File: src/rtl/perf_cnt_readout.sv
// Cache hit/miss, stall and cycle counters with an atomic snapshot that is
// streamed out as six zero-extended 32-bit words over a valid/ready port.
module perf_cnt_readout #(
  parameter int CNT_W    = 32,
  parameter bit SATURATE = 1'b1
) (
  input  logic        clk,
  input  logic        rst,
  input  logic        i_hit,
  input  logic        i_miss,
  input  logic        d_hit,
  input  logic        d_miss,
  input  logic        stallF,
  input  logic        rd_req,
  input  logic        clr_req,
  output logic        busy,
  output logic        out_valid,
  input  logic        out_ready,
  output logic [31:0] out_data,
  output logic [2:0]  out_idx,
  output logic        out_last
);

  localparam int             NCNT     = 6;
  localparam logic [2:0]     LAST_IDX = 3'd5;
  localparam logic [CNT_W-1:0] ONE    = CNT_W'(1);

  typedef enum logic {
    IDLE,
    SEND
  } state_t;

  state_t           state_q, state_d;
  logic [2:0]       idx_q, idx_d;
  logic [CNT_W-1:0] cnt_q    [NCNT];
  logic [CNT_W-1:0] cnt_d    [NCNT];
  logic [CNT_W-1:0] shadow_q [NCNT];
  logic [CNT_W-1:0] shadow_d [NCNT];
  logic [NCNT-1:0]  inc;
  logic             snap;

  // Hit/miss pairs are only meaningful while fetch is not stalled.
  always_comb begin
    inc[0] = !stallF & i_hit  & d_hit;
    inc[1] = !stallF & i_hit  & d_miss;
    inc[2] = !stallF & i_miss & d_hit;
    inc[3] = !stallF & i_miss & d_miss;
    inc[4] = stallF;
    inc[5] = 1'b1;
  end

  // NOTE: every combinational output gets a default before any branch, so no
  // path leaves a value unassigned and no latch is inferred.
  always_comb begin
    for (int k = 0; k < NCNT; k++) begin
      cnt_d[k] = cnt_q[k];
      if (clr_req) begin
        cnt_d[k] = '0;
      end else if (inc[k]) begin
        if (cnt_q[k] == '1) cnt_d[k] = SATURATE ? cnt_q[k] : '0;
        else                cnt_d[k] = cnt_q[k] + ONE;
      end
    end
  end

  always_comb begin
    state_d = state_q;
    idx_d   = idx_q;
    snap    = 1'b0;
    case (state_q)
      IDLE: begin
        if (rd_req) begin
          snap    = 1'b1;
          state_d = SEND;
          idx_d   = '0;
        end
      end
      SEND: begin
        if (out_ready) begin
          if (idx_q == LAST_IDX) begin
            state_d = IDLE;
            idx_d   = '0;
          end else begin
            idx_d = idx_q + 3'd1;
          end
        end
      end
      default: state_d = IDLE;
    endcase
  end

  // Snapshot takes the pre-edge live values, so this edge's events and any
  // same-edge clear are excluded from the streamed words.
  always_comb begin
    for (int k = 0; k < NCNT; k++) begin
      shadow_d[k] = snap ? cnt_q[k] : shadow_q[k];
    end
  end

  // NOTE: sequential state uses non-blocking assignments so every register
  // samples the pre-edge values regardless of statement order.
  always_ff @(posedge clk) begin
    if (rst) begin
      state_q <= IDLE;
      idx_q   <= '0;
      // NOTE: the shadow bank is a small register file that must read as zero
      // after reset, so it is reset along with the live counters.
      for (int k = 0; k < NCNT; k++) begin
        cnt_q[k]    <= '0;
        shadow_q[k] <= '0;
      end
    end else begin
      state_q <= state_d;
      idx_q   <= idx_d;
      for (int k = 0; k < NCNT; k++) begin
        cnt_q[k]    <= cnt_d[k];
        shadow_q[k] <= shadow_d[k];
      end
    end
  end

  assign busy      = (state_q == SEND);
  assign out_valid = (state_q == SEND);
  assign out_idx   = idx_q;
  assign out_last  = (state_q == SEND) && (idx_q == LAST_IDX);
  assign out_data  = (state_q == SEND) ? 32'(shadow_q[idx_q]) : 32'd0;

endmodule

File: config.mk
export PLATFORM = ihp-sg13g2
export DESIGN_NAME = perf_cnt_readout
export DESIGN_NICKNAME = d
export VERILOG_FILES = /design/src/rtl/perf_cnt_readout.sv
export SDC_FILE = /design/constraint.sdc
export NUM_CORES = 1
export LEC_CHECK = 0
export ABC_AREA = 1
export BUFFER_PORTS_ARGS = -buffer_cell sg13g2_buf_2
export CELL_PAD_IN_SITES_DETAIL_PLACEMENT = 0
export CELL_PAD_IN_SITES_GLOBAL_PLACEMENT = 1
export CORE_ASPECT_RATIO = 0.6
export CORE_MARGIN = 20
export CORE_UTILIZATION = 33
export DETAILED_ROUTE_END_ITERATION = 12
export HOLD_SLACK_MARGIN = 0.06
export PLACE_DENSITY = 0.6
export SKIP_LAST_GASP = 1
export SLEW_MARGIN = 10
export SYNTH_ARGS = -nofsm -noshare
export SYNTH_HDL_FRONTEND = slang
export SYNTH_SLANG_ARGS = --single-unit
File: constraint.sdc
create_clock -name clk -period 3 [get_ports clk]
set_input_delay 0.3 -clock clk [delete_from_list [all_inputs] [get_ports clk]]
set_output_delay 0.3 -clock clk [all_outputs]
set_load 0.05 [all_outputs]
# Word level (Yosys, flattened, before mapping)
# Memories as Yosys holds them, arrays and structs flattened. A register that Yosys moved wholly into a read port is not among the register bits.
# Cells that the tools add are included.
# totals
register_bits	4
mem_bits_rw	384
in_bits	10
out_inout_bits	38
elab_cells	94
n_memories	2
# classes
addsub	7
eq_ne	10
muxes	50
bitwise	19
reduce_logical	4
# mem_list
memory	words	width	read_ports	rd_ports_with_merged_regs	wr	line_no	rtl
cnt_q	6	32	6	0	6	35	logic [CNT_W-1:0] cnt_q [NCNT];
shadow_q	6	32	1	1	6	37	logic [CNT_W-1:0] shadow_q [NCNT];
# ops
cell	n
2-to-1 mux 32 bit	36
adder 32 x 1 -> 32 bit, second input constant	6
equality test 32 bit, second input constant	6
2-to-1 mux 3 bit	5
OR 1 bit	12
2-to-1 mux 1 bit	7
bitwise AND 1 bit	6
one-hot mux 3 bit (2 select lines)	1
!= test 2 bit, second input constant	2
AND reduction 2 bit	2
adder 3 x 1 -> 3 bit, second input constant	1
equality test 3 bit, second input constant	1
one-hot mux 1 bit (2 select lines)	1
logical AND 1 bit	1
logical NOT 1 bit	1
!= test 1 bit, second input constant	1
NOT 1 bit	1

# Logic depth before layout (Yosys ltp)
# Gate-level depths: netlist of run 1.
# logic_depth
ltp_word	6
mapped_depth	30

# Worst setup path after synthesis of run 1
# OpenSTA, ideal clock, no wires.
# synth_path
kind	flip-flop to flip-flop
from	memory cnt_q[2][0]
to	memory cnt_q[2][18]
setup_time_ns	0.129
arrival_ns	2.338
setup_slack_ns	0.533
stages_incl_launch_ff	31
n_path_buf	5
synth_period_minus_slack_ns	2.467
path_cell_list	dfrbpq_1 -> buf_8 -> nand2_2 -> nor2_2 -> nand2_2 -> nor2b_2 -> nand2_2 -> nor2b_2 -> nand2_2 -> nor2b_2 -> nand2_2 -> nor2b_2 -> nand2_2 -> nor2b_2 -> nand2_2 -> nor2b_2 -> nand2_2 -> nor2b_2 -> nand2_2 -> nor3_2 -> nand3_1 -> buf_4 -> nor3_2 -> nand3_1 -> buf_4 -> nand2_1 -> nor2b_1 -> buf_4 -> buf_8 -> nor2_1 -> nor3_2
# synth_rtl
element	line_no
from (decl)	35

==> flow_metrics.tcl, run 1 <==
set metrics [dict create \
    synthToLayoutAreaGrowth_pct 18.0 \
    wl_um 86600 \
    wl_metal2_um 36700 \
    dr.pass1.iters 5 \
    cpPeakStageDelay_ps 200 \
    critPathKind "register to register" \
    num-fill-cells 7069 \
    cp_data_required_time_ps 3160 \
    metal4_length_um 1920 \
    final_core_util_pct 39.4 \
    crit_path_frequent_cell "buf_1" \
    dieArea_um2 142000 \
    ctsHoldBuffers 0 \
    slew_headroom_pct 81.2 \
    cts-htree-levels 3 \
    leakagePower_nw 4370 \
    route.detailed.drc 0 \
    holdWs_ps 178 \
    clockPowerShare_pct 38.9 \
    p_sw_mw 2.02 \
    n_antenna_cell 0 \
    io_buffers 47 \
    grt_max_degree 9 \
    yosys_warnings 3 \
    clock-root-buffer "buf_16" \
    p_int_mw 10.4 \
    worst_slew_pin_slew_ps 470 \
    gr-usage-all-layers_pct 7.75 \
    clkSinkCount 391 \
    seq_power_share_pct 57.4 \
    cts.reportedPaths.clkPinSlew_ps 30 \
    synthCells 2518 \
    seqCellArea_um2 19200 \
    swShare_pct 16.3 \
    fin_crit_sh_pct 98.2 \
    hold_path_class "input pin to register" \
    metal3_length_um 47800 \
    grt_pass1_vias 17624 \
    synth_top_area_share_pct 51.5 \
    place_hpwl_um 68800 \
    p_per_area_nw_per_um2 282 \
    yosys.cell_types.count 34 \
    avgSynthCellArea_um2 14.8 \
    place_inst 2962 \
    vias 17024 \
    die_w_um 473 \
    clockBufferDepth 3 \
    start_util_pct 33.4 \
    yosys.area.top_type "dfrbpq_1" \
    fin_area_um2 43900 \
    synthesis.area_um2 37200 \
    fmax_ghz 0.339 \
    hold_viol 0 \
    worstPathArrival_ps 3110 \
    antenna_found_initial 1 \
    grt_pass1_wl_um 126000 \
    period_needed_ps 2950 \
    peakVddDrop_mv 11.3 \
    stdcell_count 3127 \
    drv_fanout 0 \
    vias_per_cell 5.44 \
    drt_iter0_markers 722 \
    antenna_left 0 \
    finClkSkew_ps 9.41 \
    row_count 68 \
    nWellTaps 0 \
    synth_flop_cell "dfrbpq_1" \
    yosysSeqAreaShare_pct 51.5 \
    core_area_um2 111000 \
    rsz0062_at_grt "yes" \
    drive_gt1_share_pct 7.42 \
    post_drt_wl_per_cell_um 27.7 \
    slew_viol_final 0 \
    overflow 0 \
    final_nets 3131 \
    synth_area_leaders "dfrbpq_1, nand2_1, o21ai_1, a21oi_1, inv_1" \
    setup_viol 0 \
    cts-buffers-inserted 58 \
    cp-start-kind "register" \
    setup_tns_ps 0 \
    multi_input_area_um2 14000 \
    insertion_delay_ps 290 \
    place.gp.congestion 0.467 \
    slowest_stage "dfrbpq_2" \
    outcome "finished, final reports clean" \
    cts_tree "built" \
    die_h_um 300 \
    cap_viol_max_count 0 \
    synth_seq_cells 391 \
    critPathMaxFanout 5 \
    power_frac_comb_pct 3.7 \
    worstSetupEndpointType "register" \
    placed_cell_area_um2 40100 \
    num_io_pins 48 \
]
[flip-flops by register name (all words and copies together) (netlist names), named ones only]
signal,flops
shadow_q,192
cnt_q,192
out_idx,3
busy,1
[critical path, delay by kind of cell, from the launching register on]
family	cells	cell delay [ps]
buffers and inverters	30	2040
and+or+nand+nor	7	490
DFF	1	200
AOI/OAI and AO/OA	1	60
[cell type report]
cell class              count  area share, %
multi-input cells        1550           32.0
clock inverters             1         0.0124
tie cells                 391           6.46
inverters                 352           4.37
repair buffers            377           6.81
clock buffers              65           6.72
flip-flops and latches    391           43.7
[worst paths after layout]
| kind | start | end | slack (ps) | cells after the start |
|---|---|---|---|---|
| setup reg to reg | cnt_q[3][0]$_SDFFE_PP0P_ | cnt_q[3][6]$_SDFFE_PP0P_ | 50 | 38 |
| hold / removal | rst | busy$_SDFF_PP0_ | 180 | 2 |
| hold reg to reg | cnt_q[4][31]$_SDFFE_PP0P_ | shadow_q[4][31]$_SDFFCE_PN0P_ | 290 | 2 |
| setup / recovery | cnt_q[3][0]$_SDFFE_PP0P_ | cnt_q[3][6]$_SDFFE_PP0P_ | 50 | 38 |
[per-stage QoR]
step / power (mW) / worst slack, ps
final: 12.4 / 53.2
after global routing: 12.7 / -160
after CTS: 12.4 / 18.9
after detailed placement: 7.61 / 49.3
after global placement: 7.61 / 63.4
after floorplan: 7.47 / 533
[cell usage in the layout (no fill, tap or decap), drive strengths merged, types with 71 or more instances in the layout]
cell type | Yosys | routed
o21ai | 304 | 304
nor2 | 190 | 190
inv | 352 | 353
nand3 | 71 | 71
a21oi | 253 | 253
nor3 | 86 | 86
tiehi | 1 | 391
buf | 224 | 442
nand2 | 412 | 412
dfrbpq | 391 | 391
[layer usage]
| metal | vias up | part of all wire [%] | track usage (%) |
|---|---|---|---|
| Metal5 | - | 0.26 | 0.0620 |
| Metal4 | 10 | 2.2 | 0.00296 |
| Metal3 | 293 | 55 | 15.9 |
| Metal2 | 7560 | 42 | 14.8 |
| Metal1 | 9161 | - | - |
[power groups by stage]
| stage | Sequential (mW) | Clock, mW | Combinational (mW) |
|---|---|---|---|
| final | 7.11 | 4.81 | 0.454 |
| after global routing | 7.11 | 5.08 | 0.511 |
| after CTS | 7.11 | 4.89 | 0.444 |
| after detailed placement | 7.17 | 0 | 0.443 |
| after global placement | 7.17 | 0 | 0.441 |
| after floorplan | 7.16 | 0 | 0.313 |
[Yosys cell counts (13+ instances only)]
cell type / instances
a21o_1: 33
buf_8: 13
dfrbpq_1: 391
buf_4: 13
xor2_1: 21
inv_1: 350
nand2_1: 383
nor2b_1: 29
nand2_2: 29
o21ai_1: 304
a21oi_1: 248
nor2_1: 184
buf_2: 13
xnor2_1: 44
nor3_2: 27
nor3_1: 59
buf_1: 181
nand3_1: 71
nand4_1: 52
[logic make-up after synthesis]
logic type	Yosys count	synth area share [%]
AO/OA/AOI/OAI	597	15.1
XOR/XNOR	65	2.54
buffers and inverters	576	10.8
flip-flops	391	51.5
other	1	0.0195
AND/OR/NAND/NOR	888	20.1
[timing repair]
action | 4_1_cts | 5_1_grt
resized for setup | 0 | 22
setup buffers | 0 | 100
setup endpoints to repair | 0 | 104
Power figures use the tool's default switching activity.
==> run 2: changes to the inputs <==
Settings changed: BUFFER_PORTS_ARGS -buffer_cell sg13g2_buf_2 to default, DONT_BUFFER_PORTS from default to 1, PLACE_DENSITY 0.6 to 0.59.
==> run 2 against run 1 <==
Net effect: critical path depth shrank 12; global-route usage rose by 0.066 points; first-iteration DRC count decreased by 9.7%; sequential power about the same; routed wire length is 0.96% lower; non-clock buffer count fell by 47; sequential cell count unchanged; largest cell class unchanged; clock power about the same; power about the same; die area unchanged; combinational power down 3%; cell area decreased by 0.80%.
==> flow_metrics.tcl, run 2 (synthesis results as in run 1) <==
set metrics [dict create \
    outcome "finished, final reports clean" \
    cts_tree "built" \
    drv_fanout 0 \
    p_per_area_nw_per_um2 284 \
    finClkSkew_ps 8.79 \
    setup_viol 0 \
    hold_viol 0 \
    cts-buffers-inserted 58 \
    dr.pass1.iters 5 \
    insertion_delay_ps 290 \
    peakVddDrop_mv 4.78 \
    place_hpwl_um 69300 \
    final_core_util_pct 39.1 \
    hold_path_class "input pin to register" \
    cp_data_required_time_ps 3170 \
    row_count 68 \
    critPathMaxFanout 8 \
    setup_tns_ps 0 \
    critPathKind "register to register" \
    antenna_left 0 \
    io_buffers 0 \
    start_util_pct 33.4 \
    antenna_found_initial 1 \
    place.gp.congestion 0.461 \
    n_antenna_cell 0 \
    gr-usage-all-layers_pct 7.81 \
    core_area_um2 111000 \
    grt_pass1_wl_um 127000 \
    dieArea_um2 142000 \
    clockBufferDepth 3 \
    overflow 0 \
    grt_pass1_vias 17608 \
    worst_slew_pin_slew_ps 571 \
    mostFrequentLayoutCells "tiehi, dfrbpq_1, nand2_1, inv_1, o21ai_1" \
    cap_viol_max_count 0 \
    synthToLayoutAreaGrowth_pct 17.1 \
    final_nets 3084 \
    vias_per_cell 5.41 \
    worstSetupEndpointType "register" \
    wl_um 85800 \
    layout_commonest_cell "tiehi" \
    fin_crit_sh_pct 92.1 \
    period_needed_ps 2760 \
    die_w_um 473 \
    cts.reportedPaths.clkPinSlew_ps 30 \
    num_io_pins 48 \
    slew_headroom_pct 77.2 \
    cp-start-kind "register" \
    stdcell_count 3080 \
    grt_max_degree 33 \
    worstPathArrival_ps 2930 \
    route.detailed.drc 0 \
    place_inst 2982 \
    post_drt_wl_per_cell_um 27.9 \
    drt_iter0_markers 652 \
    cts-htree-levels 3 \
    nWellTaps 0 \
    clkSinkCount 391 \
    leakagePower_nw 4390 \
    drive_gt1_share_pct 6.40 \
    slew_viol_final 0 \
    clock-root-buffer "buf_16" \
    vias 16665 \
    fmax_ghz 0.362 \
    die_h_um 300 \
]
[run 2: cell types whose count changed in the layout (fill, tap and decap cells not counted), moves of 2 or more]
cell,before,now
nor2b_2,8,10
nor2_2,7,9
buf_8,4,7
buf_2,64,23
buf_4,10,8
nor2b_1,29,27
buf_1,299,291
nor2_1,183,181
[run 2: metal layers]
layer   GRT usage [%]  routed length [µm]  vias up
Metal1              -                   -     9073
Metal2           14.6               35700     7363
Metal3           16.3               48600      217
Metal4              0                1420       12
Metal5              0                  86        -
[run 2: repair_timing]
| item | CTS | global route |
|---|---|---|
| setup endpoints to repair | 0 | 139 |
| endpoints found under the hold margin | 3 | 0 |
| resized for setup | 0 | 29 |
| setup buffers | 0 | 33 |
| hold buffers | 1 | 0 |
[run 2: worst max-delay path, cell delays in order (launching register included)]
cell and delay [ps]:
dfrbpq_1 220, inv_1 60, nor2_2 80, nand2_2 70
nor2b_2 90, nand2_2 80, nor2b_2 80, nand2_2 70
nor2b_2 80, nand2_2 80, nor2b_2 80, nand2_2 70
nor2b_2 80, nand2_2 70, nor2b_2 90, nand2_2 90
nor2b_2 90, nand2_2 90, nor3_2 110, nand3_1 130
nor3_2 160, nand3_1 180, nand3_1 110, buf_8 110
buf_2 120, xor2_1 120, nor2_1 40
[run 2: final timing paths]
kind | startpoint | end | slack, ps | depth (start not counted)
worst max-delay path | cnt_q[2][2]$_SDFFE_PP0P_ | cnt_q[2][0]$_SDFFE_PP0P_ | 240 | 26
worst min-delay path | d_hit | cnt_q[0][13]$_SDFFE_PP0P_ | 160 | 2
worst max register to register | cnt_q[2][2]$_SDFFE_PP0P_ | cnt_q[2][0]$_SDFFE_PP0P_ | 240 | 26
worst min register to register | cnt_q[3][6]$_SDFFE_PP0P_ | shadow_q[3][6]$_SDFFCE_PN0P_ | 280 | 2
[run 2: through the flow]
| step | worst slack, ps | power, mW | instance area, µm² | hold WS (ps) |
|---|---|---|---|---|
| finish | 238 | 12.4 | 43500 | 156 |
| global route | -30.3 | 12.7 | 43500 | 123 |
| floorplan | 533 | 7.47 | 40000 | 268 |
| global placement | 123 | 7.60 | 40200 | 278 |
| detailed placement | 48.1 | 7.60 | 40200 | 279 |
| CTS | 21.1 | 12.4 | 43200 | 105 |
[run 2: layout make-up]
class	count	area [µm²]
Clock buffer	65	2950
Timing Repair Buffer	330	2620
Inverter	352	1920
Fill cell	7084	67700
Clock inverter	1	5.44
Sequential cell	391	19200
Multi-Input combinational cell	1550	14100
Tie cell	391	2840
[run 2: power by group]
group | internal, mW | switching (mW) | total, mW
registers | 7.09 | 0.0215 | 7.11
clock network | 3.15 | 1.67 | 4.82
logic | 0.108 | 0.331 | 0.440
==> run 3: changes to the inputs <==
Settings changed: CORE_MARGIN 20 to 22.
==> run 3 against run 2 <==
Net effect: sequential cell count is the same; first-iteration DRC count shrank 11%; register-to-register slack lost 100 ps; clock skew shrank 2.7 ps; utilization grew 0.077 points; critical path type unchanged; largest power group unchanged.
==> flow_metrics.tcl, run 3 (synthesis results as in run 1) <==
set metrics [dict create \
    vias_per_cell 5.42 \
    layout_commonest_cell "tiehi" \
    start_util_pct 33.4 \
    n_antenna_cell 0 \
    grt_max_degree 33 \
    worstSetupEndpointType "register" \
    wl_um 85500 \
    critPathKind "register to register" \
    place.gp.congestion 0.465 \
    reg2reg_from "cnt_q[3][0]$_SDFFE_PP0P_" \
    post_drt_wl_per_cell_um 27.7 \
    hold_path_class "input pin to register" \
    row_count 68 \
    nWellTaps 0 \
    fin_area_um2 43600 \
    dieArea_um2 145000 \
    place_hpwl_um 68800 \
    finClkSkew_ps 6.10 \
    worst_slew_pin_slew_ps 705 \
    cp-start-kind "register" \
    min_from "d_hit" \
    drive_gt1_share_pct 6.35 \
    clock-root-buffer "buf_16" \
    drt_iter0_markers 583 \
    critPathMaxFanout 4 \
    num-fill-cells 7098 \
    cp_data_required_time_ps 3170 \
    cap_viol_max_count 0 \
    leakagePower_nw 4380 \
    insertion_delay_ps 300 \
    rr_worst_depth 25 \
    die_h_um 304 \
    min_to "cnt_q[0][3]$_SDFFE_PP0P_" \
    holdWs_ps 160 \
    num_io_pins 48 \
    cts-htree-levels 3 \
    fin_crit_sh_pct 95.6 \
    synthToLayoutAreaGrowth_pct 17.3 \
    seqCellArea_um2 19200 \
    hold_viol 0 \
    worstPathArrival_ps 3040 \
    fmax_ghz 0.349 \
    clockBufferDepth 3 \
    peakVddDrop_mv 4.94 \
    period_needed_ps 2870 \
    antenna_left 0 \
    drv_fanout 0 \
    final_core_util_pct 39.2 \
    slew_viol_final 0 \
    outcome "finished, final reports clean" \
    vias 16750 \
    io_buffers 0 \
    slew_headroom_pct 71.9 \
    stdcell_count 3088 \
    mostFrequentLayoutCells "tiehi, dfrbpq_1, nand2_1, inv_1, o21ai_1" \
    gr-usage-all-layers_pct 7.58 \
    route.detailed.drc 0 \
    die_w_um 477 \
    p_per_area_nw_per_um2 284 \
    place_inst 2971 \
    core_area_um2 111000 \
    dr.pass1.iters 4 \
    clkSinkCount 391 \
    cts.reportedPaths.clkPinSlew_ps 30 \
    cts-buffers-inserted 58 \
    setup_viol 0 \
    r2r-end "cnt_q[3][28]$_SDFFE_PP0P_" \
    grt_pass1_wl_um 127000 \
    whs_path_depth 2 \
    multi_input_area_um2 14000 \
    cts_tree "built" \
    grt_pass1_vias 17782 \
    antenna_found_initial 0 \
    rsz0062_at_grt "yes" \
    r2r_setup_slack_ps 130 \
    placed_cell_area_um2 40200 \
    final_nets 3092 \
    overflow 0 \
]
-- run 3: cell count changes in the layout (fill, tap and decap cells not counted), moves of 2 or more --
cell and change:
buf_1 +3, buf_2 +5, buf_4 -2, dfrbpq_1 +2, dfrbpq_2 -2, nor2b_1 +2, nor2b_2 -2
-- run 3: metrics by stage --
stage | power, mW | TNS [ps] | setup slack [ps]
final | 12.4 | 0 | 133
after global placement | 7.61 | 0 | 139
after global routing | 12.7 | -863 | -112
after floorplan | 7.47 | 0 | 533
after CTS | 12.4 | 0 | 47.4
after detailed placement | 7.61 | 0 | 72.3
-- run 3: final cells by class --
cell class	instances	share of cell area, %
Sequential cell	391	43.9
Multi-Input combinational cell	1550	32.2
Clock buffer	65	6.76
Tie cell	391	6.50
Timing Repair Buffer	338	6.25
Inverter	352	4.40
Clock inverter	1	0.0125
-- run 3: power breakdown --
group | switching (mW) | internal (mW)
clock network | 1.66 | 3.15
registers | 0.0214 | 7.09
logic | 0.339 | 0.111
total | 2.02 | 10.3
-- run 3: worst max-delay path by stage --
stage,from,to,slack (ps),cells after the start
global route,cnt_q[3][0]$_SDFFE_PP0P_,cnt_q[3][28]$_SDFFE_PP0P_,-110,25
detailed placement,cnt_q[2][0]$_SDFFE_PP0P_,cnt_q[2][0]$_SDFFE_PP0P_,70,25
global placement,cnt_q[1][0]$_SDFFE_PP0P_,cnt_q[1][7]$_SDFFE_PP0P_,140,20
finish,cnt_q[3][0]$_SDFFE_PP0P_,cnt_q[3][28]$_SDFFE_PP0P_,130,25
CTS,cnt_q[2][0]$_SDFFE_PP0P_,cnt_q[2][2]$_SDFFE_PP0P_,50,25
floorplan,cnt_q[2][0]$_SDFFE_PP0P_,cnt_q[2][18]$_SDFFE_PP0P_,530,30
-- run 3: timing repair --
item	in CTS	in global routing
endpoints found under the setup margin	0	131
resized for setup	0	22
hold buffers	1	0
endpoints found under the hold margin	3	0
setup buffers	0	51
-- run 3: worst max-delay path, stage by stage, from the launching register on --
cell      delay [ps]
dfrbpq_1         190
nand2_2           70
nor2_2            90
nand2_2           80
nor2_2           100
nand2_2           80
nor2_2            90
nand2_2           90
nor3_2           140
nand2_2           80
nor2_2            90
nand2_2           80
nor3_2           110
nand4_1          160
nor3_2           210
nand4_1          210
nor3_2           160
buf_1             90
buf_1             60
buf_1             60
buf_1             60
buf_1             70
buf_1             70
xor2_1           110
nand3_1          120
a21oi_2           70
-- run 3: per-layer routing --
layer	GRT usage [%]	part of all wire, %	wire length (µm)	vias up
Metal1	-	-	-	9084
Metal4	0	0.91	776	0
Metal3	15.8	57	48400	137
Metal2	14.3	43	36300	7529
Metal5	0	0	0	-
